--- config.mk ---
export PLATFORM = asap7
export DESIGN_NAME = nrisc_ula_muldiv_seq
export DESIGN_NICKNAME = d
export VERILOG_FILES = /design/src/rtl/nrisc_ula_muldiv_seq.sv
export SDC_FILE = /design/constraint.sdc
export NUM_CORES = 1
export LEC_CHECK = 0
export BUFFER_PORTS_ARGS = -buffer_cell BUFx2_ASAP7_75t_R
export CAP_MARGIN = 20
export CORE_ASPECT_RATIO = 1.2
export CORE_MARGIN = 1
export CORE_UTILIZATION = 53
export CORNER = TC
export DETAILED_ROUTE_END_ITERATION = 7
export PLACE_DENSITY = 0.79
export RECOVER_POWER = 25
export SYNTH_ARGS = -nofsm -noshare
export SYNTH_HDL_FRONTEND = slang
export SYNTH_SLANG_ARGS = --single-unit
--- constraint.sdc ---
# times in ps, capacitances in fF
create_clock -name clk -period 370 [get_ports clk]
set_clock_uncertainty 15 [all_clocks]
set_input_delay 55.5 -clock clk [delete_from_list [all_inputs] [get_ports clk]]
set_output_delay 55.5 -clock clk [all_outputs]
set_load 1 [all_outputs]
--- src/rtl/nrisc_ula_muldiv_seq.sv ---
// Multi-cycle unsigned multiply/divide sequencer that borrows the combinational ULA
// one bit per clock: shift-add multiply via ULA ADD, restoring divide via ULA SUB.
module nrisc_ula_muldiv_seq #(
  parameter int TAM = 16
) (
  input  logic           clk,
  input  logic           rst,
  input  logic           start,
  input  logic           op,
  input  logic [TAM-1:0] opa,
  input  logic [TAM-1:0] opb,
  output logic           busy,
  output logic           done,
  output logic [TAM-1:0] res_hi,
  output logic [TAM-1:0] res_lo,
  output logic           div0,
  output logic [TAM-1:0] ula_a,
  output logic [TAM-1:0] ula_b,
  output logic [3:0]     ula_ctrl,
  output logic           ula_incdec,
  input  logic [TAM-1:0] ula_out
);

  localparam int CW = (TAM > 1) ? $clog2(TAM) : 1;

  typedef enum logic [1:0] {IDLE, RUN, DONE} state_t;

  state_t         state, state_nxt;
  logic           op_r;
  logic [CW-1:0]  cnt;
  logic [TAM-1:0] phi, plo, m;
  logic [TAM-1:0] r, q, d;

  logic           last;
  logic [TAM:0]   trial;
  logic           ge;
  logic [TAM-1:0] mul_s;
  logic           mul_c;
  logic [TAM-1:0] phi_nxt, plo_nxt, r_nxt, q_nxt;

  assign last  = (cnt == CW'(TAM - 1));
  assign trial = {r, q[TAM-1]};
  assign ge    = trial[TAM] | (trial[TAM-1:0] >= d);
  // ULA_flags[0] is not a real carry, so the carry comes from the wrap-around compare
  assign mul_s   = plo[0] ? ula_out : phi;
  assign mul_c   = plo[0] & (ula_out < phi);
  assign phi_nxt = {mul_c, mul_s[TAM-1:1]};
  assign plo_nxt = {mul_s[0], plo[TAM-1:1]};
  assign r_nxt   = ge ? ula_out : trial[TAM-1:0];
  assign q_nxt   = {q[TAM-2:0], ge};

  always_ff @(posedge clk) begin
    if (rst) state <= IDLE;
    else     state <= state_nxt;
  end

  always_comb begin
    state_nxt = state;
    case (state)
      IDLE: if (start) state_nxt = (op && opb == '0) ? DONE : RUN;
      RUN:  if (last)  state_nxt = DONE;
      DONE: state_nxt = IDLE;
      default: state_nxt = IDLE;
    endcase
  end

  always_comb begin
    busy       = (state == RUN);
    done       = (state == DONE);
    ula_a      = '0;
    ula_b      = '0;
    ula_ctrl   = 4'b0000;
    ula_incdec = 1'b0;
    if (state == RUN) begin
      if (op_r) begin
        ula_a    = trial[TAM-1:0];
        ula_b    = d;
        ula_ctrl = 4'b0001;
      end else begin
        ula_a    = phi;
        ula_b    = m;
      end
    end
  end

  // Operand capture, per-step datapath update and result latch on the final step
  always_ff @(posedge clk) begin
    if (rst) begin
      op_r   <= 1'b0;
      cnt    <= '0;
      phi    <= '0;
      plo    <= '0;
      m      <= '0;
      r      <= '0;
      q      <= '0;
      d      <= '0;
      res_hi <= '0;
      res_lo <= '0;
      div0   <= 1'b0;
    end else if (state == IDLE && start) begin
      op_r <= op;
      if (op && opb == '0) begin
        div0   <= 1'b1;
        res_lo <= '1;
        res_hi <= opa;
      end else begin
        cnt  <= '0;
        div0 <= 1'b0;
        if (op) begin
          d <= opb;
          r <= '0;
          q <= opa;
        end else begin
          m   <= opa;
          phi <= '0;
          plo <= opb;
        end
      end
    end else if (state == RUN) begin
      cnt <= cnt + 1'b1;
      if (op_r) begin
        r <= r_nxt;
        q <= q_nxt;
      end else begin
        phi <= phi_nxt;
        plo <= plo_nxt;
      end
      if (last) begin
        res_hi <= op_r ? r_nxt : phi_nxt;
        res_lo <= op_r ? q_nxt : plo_nxt;
      end
    end
  end

endmodule

After elaboration in Yosys (flattened, before gate mapping)
Cells that the tools add are included.
Widths: inputs -> output; s select.
{"block": "totals", "input_bits": 52, "ff_bits": 136, "out_inout_bits": 72, "wordCells": 89}
{"block": "op_classes", "eq_ne": 10, "add_sub_neg": 1, "mux": 46, "n_lt_le_gt_ge": 2, "reduce_logical": 14, "bitwise": 4}
{"op": "$mux 16", "count": 36}
{"op": "$ge 16x16->1", "count": 1}
{"op": "$logic_not 16->1", "count": 1}
{"op": "$lt 16x16->1", "count": 1}
{"op": "$mux 4", "count": 3}
{"op": "$ne 2x2->1 const B", "count": 5}
{"op": "$reduce_and 3->1", "count": 3}
{"op": "$reduce_and 4->1", "count": 2}
{"op": "$mux 2", "count": 3}
{"op": "$reduce_bool 2->1", "count": 3}
{"op": "$add 4x1->4 const B", "count": 1}
{"op": "$eq 4x4->1 const B", "count": 1}
{"op": "$ne 2x1->1 const B", "count": 2}
{"op": "$pmux 2 s2", "count": 1}
{"op": "$reduce_and 2->1", "count": 2}
{"op": "$mux 1", "count": 3}
{"op": "$eq 2x1->1 const B", "count": 1}
{"op": "$eq 2x2->1 const B", "count": 1}
{"op": "$logic_and 1x1->1", "count": 2}
{"op": "$logic_not 2->1", "count": 1}
{"op": "$not 1->1", "count": 2}
{"op": "$and 1x1->1", "count": 1}
{"op": "$or 1x1->1", "count": 1}

Depth between registers and ports, before layout
{"block": "depth", "word_depth": 7, "depth_mapped": 10, "mapped_depth_nobuf": 7}

Least setup slack after synthesis
No wires, ideal clock.
{"block": "synth_path", "kind": "reg-to-reg", "from": "reg d[7]", "to": "reg res_hi[2]", "arrival_ps": 320.0, "stages_incl_launch_ff": 10, "setup_ps": 20.7, "t_required_ps": 334.3, "path_buffers": 2, "path_slack_ps": 14.3, "synth_period_minus_slack_ps": 355.7, "path_cell_list": "DFFHQNx1 > XNOR2x1 > OA211x2 > OA211x2 > AO221x1 > BUFx6f > BUFx4f > AO211x2 > OA211x2 > OAI21x1"}
{"block": "synth_via", "elab_chain_len": 7}
{"item": "start, declared", "line": "32", "source": "logic [TAM-1:0] r, q, d;"}
{"item": "start signal, assigned", "line": "110", "source": "d <= opb;"}
{"item": "$ge 16x16->1", "line": "43", "source": "assign ge = trial[TAM] | (trial[TAM-1:0] >= d);"}
{"item": "$or 1x1->1", "line": "43"}
{"item": "$mux 16", "line": "49", "source": "assign r_nxt = ge ? ula_out : trial[TAM-1:0];"}
{"item": "$mux 16", "line": "129", "source": "res_hi <= op_r ? r_nxt : phi_nxt;"}
{"item": "$mux 16", "line": "128", "source": "if (last) begin"}
{"item": "$mux 16", "line": "119", "source": "end else if (state == RUN) begin"}
{"item": "$mux 16", "line": "100", "source": "end else if (state == IDLE && start) begin"}
{"item": "end signal, assigned", "line": "105", "source": "res_hi <= opa;"}
{"item": "end signal, assigned", "line": "129"}
{"item": "end, declared", "line": "14", "source": "output logic [TAM-1:0] res_hi,"}
Every way passes these cells. The select of a mux whose other input is x is not followed.
A chain may end at the register's enable or synchronous reset.

Final worst setup path
{"block": "layout_path", "from": "reg op_r", "to": "out ula_a[14]"}
{"block": "layout_via", "elab_chain_len": 2}
{"item": "start, declared", "line": "29", "source": "logic op_r;"}
{"item": "start signal, assigned", "line": "101", "source": "op_r <= op;"}
{"item": "$mux 16", "line": "75", "source": "if (op_r) begin"}
{"item": "$mux 16", "line": "74", "source": "if (state == RUN) begin"}
{"item": "end, declared", "line": "17", "source": "output logic [TAM-1:0] ula_a,"}
Every way passes these cells.

==> qor.log <==
[pwr] Leakage 130 nW
[hold_path] Worst Hold End r[3]$_SDFFE_PP0P_
[setup_path] highest fanout seen on the critical path 9
[grt] remaining global-route overflow 0
[layout] antenna diode count 0
[place] post-placement cell count 1,123
[yosys] most area-consuming cells after synthesis DFFHQNx1_ASAP7_75t_R, OA211x2_ASAP7_75t_R, NAND2x1_ASAP7_75t_R
[yosys] yosys synthesis warning count 1
[yosys] cell count after synthesis 915
[layout] nets 1,111
[setup_path] cells on worst reg2reg path 8
[setup_path] crit start category register
[setup_path] buffers plus inverters on the worst setup path 3
[routing] routed length on M3 1510 um
[yosys] post-synthesis cell type count 38
[floorplanning] die height 18.5 um
[sta] final count of hold timing violations 0
[setup_path] reg2reg setup slack 13 ps
[pwr] Total Power 1.29 mW
[place] final weighted congestion of routability-driven global placement 0.636
[clock_tree] Max clock buf depth 2
[routing] total wire length after detailed routing 3000 um
[routing] 1st-pass router iterations 4
[sta] post-route clock period utilization 0.972
[setup_path] nature of the critical path endpoint output port
[clock_tree] clk slew on worst S/H paths 16 ps
[setup_path] endpoint arrival time on the critical path 289 ps
[layout] post-route non-filler standard cell count 1,192
[setup_path] beginning of the worst register-to-register path r[10]$_SDFFE_PP0P_
[setup_path] critical path cell sequence INVx2, BUFx3, NAND2x1, OA211x2, BUFx2
[layout] Filler Cells Inserted 1,159
[sta] min cycle time layout 360 ps
[routing] total via count in the routed design 9,526
[layout] area overhead of the layout relative to synthesis 16.0%
[yosys] sequential element share of the synthesized area 0.331
[clock_tree] number of buffers created by CTS 17
[hold_path] startpoint of the most critical hold path ula_out[3]
[hold_path] kind of path behind the tightest hold check primary input to register
[sta] setup TNS 0 ps
[sta] transition time at the pin with the least slew margin 173 ps
[routing] highest routed layer M7
[floorplanning] number of top-level pins 124
[sta] post-layout worst setup margin 10.4 ps
[floorplanning] std cell rows 60
[setup_path] kind of cell adding the most delay to the critical path buffers and inverters
[routing] M2 WL 1010 um
[clock_tree] sink count of the clock tree 136
[setup_path] data required time of the worst path 300 ps
[place] Port-buffer cells 119
[setup_path] Setup Crit Path Kind register to output port
[grt] number of global-route vias before repair 8,740
[routing] antenna-violating nets left 0
[yosys] Async S/R FF share, synth 0
[pwr] IR Drop Worst-Case VDD 3.71 mV
[clock_tree] Clk Tree Root Cell BUFx4_ASAP7_75t_R
[setup_path] longest individual stage delay on the worst path 71 ps
[pwr] Power per Cell Area 9260 nW/um^2
[routing] post-DR wirelength/cell 2.52 um
[sta] RSZ-0062 raised after global routing yes
[hold_path] instance count along the most critical hold path 4
[yosys] Yosys reg bits 136
[layout] share of layout cells above drive strength 1 0.473
[sta] Max Transition Viols Final 0
[yosys] cell area after synthesis 120 um^2
[routing] vias per inst 7.99
[place] post-detailed-placement cell area 130 um^2
[place] Worst Setup Slack post-DPL 22.0 ps
[grt] first-pass GRT wire length 4630 um
[yosys] proportion of netlist area held by the largest area contributor 0.331
[floorplanning] die area 291 um^2
[yosys] syn avg cell area 0.131 um^2
[layout] final core occ 0.628
[setup_path] slowest stage cell, crit path DFFHQNx2_ASAP7_75t_R
[floorplanning] floorplan core area 221 um^2
[sta] normalized max-slew margin 0.461
[routing] post-detailed-route DRC marker count 0
[clock_tree] clock insertion delay at the later pin of the skew report 86 ps
[floorplanning] width of the die 15.7 um
[sta] worst hold margin 4.04 ps
[outcome] run status finished clean
[sta] number of endpoints failing setup at the final stage 0
[yosys] most used flip-flop cell after synthesis DFFHQNx1_ASAP7_75t_R
[routing] total length of routed M4 wires 322 um
[grt] global-route usage over all layers 0.126
[grt] maximum number of pins on one net before global-route repair 82
[floorplanning] Initial Util 0.542
[setup_path] end of the worst register-to-register path res_hi[4]$_SDFFE_PP0P_
[yosys] post-synth top area cell DFFHQNx1_ASAP7_75t_R
[routing] Starting DRT DRC Count 272
[job] reported max-cap violation count 0
[sta] fmax 2780 MHz
[place] final HPWL from detailed placement 2260 um
[layout] final standard cell area without fillers 139 um^2
[clock_tree] CTS tree done
[clock_tree] Max H-tree Level 4
-- synthesized netlist by cell type (all sizes together), types with 20 or more instances --
cell type    n
DFFHQN     136
OA211      136
NAND2      132
INV         88
BUF         84
AND2        42
OA21        41
AOI211      33
OR3         32
OAI22       30
AO21        26
AOI21       20
-- flip-flops by register name, indices dropped and copies added (netlist names) --
register	flops
cnt	4
d	16
div0	1
m	16
op_r	1
phi	16
plo	16
q	16
r	16
res_hi	16
res_lo	16
state	2
-- repair_timing --
action	CTS	global route
gates cloned	0	0
setup endpoints to repair	32	32
resized for setup	5	8
hold buffers	33	1
pin swaps	0	1
setup buffers	2	1
hold endpoints to repair	33	1
-- final cells by class --
class | instances | area (um^2) | area share
timing repair buffer | 206 | 16.3 | 0.117
tie | 4 | 0.175 | 0.00126
clock buffer | 22 | 4.64 | 0.0333
inverter | 88 | 3.89 | 0.0280
multi-input combinational | 606 | 69.7 | 0.501
clock inverter | 10 | 1.15 | 0.00828
tap | 120 | 3.50 | 0.0252
sequential | 136 | 39.7 | 0.285
-- cells by family (layout without fill, tap and decap cells) --
group | Yosys count | in the layout | synth area share
other cells | 1 | 4 | 0.000365
simple gates | 249 | 249 | 0.185
fa+ha+maj | 4 | 4 | 0.00438
buf+inv | 172 | 326 | 0.0888
xor+xnor | 13 | 13 | 0.0179
flops | 136 | 136 | 0.331
compound gates | 340 | 340 | 0.373
-- cell usage in the layout, fill, tap and decap left out, types with 3 or more instances in the layout --
cell,netlist,routed
OA211x2_ASAP7_75t_R,136,136
OR2x2_ASAP7_75t_R,9,9
INVx5_ASAP7_75t_R,0,3
AO211x2_ASAP7_75t_R,17,17
AOI21x1_ASAP7_75t_R,20,20
XNOR2x1_ASAP7_75t_R,4,4
OR4x1_ASAP7_75t_R,3,3
MAJx2_ASAP7_75t_R,4,4
NAND2x2_ASAP7_75t_R,0,3
BUFx2_ASAP7_75t_R,71,159
INVx2_ASAP7_75t_R,0,3
AND4x1_ASAP7_75t_R,5,5
AOI221x1_ASAP7_75t_R,11,11
AO21x1_ASAP7_75t_R,26,26
NOR2x1_ASAP7_75t_R,9,9
AND3x1_ASAP7_75t_R,13,13
BUFx10_ASAP7_75t_R,0,17
OA21x2_ASAP7_75t_R,41,41
XOR2x2_ASAP7_75t_R,7,7
AOI211x1_ASAP7_75t_R,33,33
TIELOx1_ASAP7_75t_R,1,4
OAI21x1_ASAP7_75t_R,5,5
OAI22x1_ASAP7_75t_R,30,30
INVx1_ASAP7_75t_R,88,85
BUFx6f_ASAP7_75t_R,7,6
BUFx3_ASAP7_75t_R,3,40
DFFHQNx1_ASAP7_75t_R,136,135
AO221x1_ASAP7_75t_R,9,9
INVx3_ASAP7_75t_R,0,4
AND2x2_ASAP7_75t_R,42,42
OR3x1_ASAP7_75t_R,32,32
AO22x1_ASAP7_75t_R,6,6
NAND2x1_ASAP7_75t_R,132,129
-- worst min-delay path, cell delays in order --
cell and delay (ps):
BUFx2_ASAP7_75t_R 18, INVx1_ASAP7_75t_R 11, OA21x2_ASAP7_75t_R 23, OAI22x1_ASAP7_75t_R 8
-- metal layers --
| layer | up-vias | GRT usage |
|---|---|---|
| M7 | - | 0.00214 |
| M6 | 2 | 0 |
| M5 | 2 | 0.0466 |
| M4 | 125 | 0.0321 |
| M3 | 665 | 0.260 |
| M2 | 5190 | 0.274 |
| M1 | 3542 | - |
-- power by group --
| part | leakage, nW | switching (mW) | internal (mW) |
|---|---|---|---|
| Combinational | 91.5 | 0.176 | 0.135 |
| Sequential | 30.2 | 0.0265 | 0.477 |
| Clock | 8.11 | 0.198 | 0.276 |
-- worst max path at each step --
stage	slack, ps	to	depth (start not counted)	startpoint
6_report	10	ula_a[14]	5	op_r$_SDFFE_PP0P_
4_1_cts	0.5	ula_b[5]	4	op_r$_SDFFE_PP0P_
2_1_floorplan	14	res_hi[2]$_SDFFE_PP0P_	9	d[7]$_SDFFE_PP0P_
5_1_grt	-0.3	ula_b[15]	4	op_r$_SDFFE_PP0P_
3_5_place_dp	22	res_hi[2]$_SDFFE_PP0P_	8	r[10]$_SDFFE_PP0P_
3_3_place_gp	23	res_hi[3]$_SDFFE_PP0P_	8	r[10]$_SDFFE_PP0P_
Power figures use the tool's default switching activity.
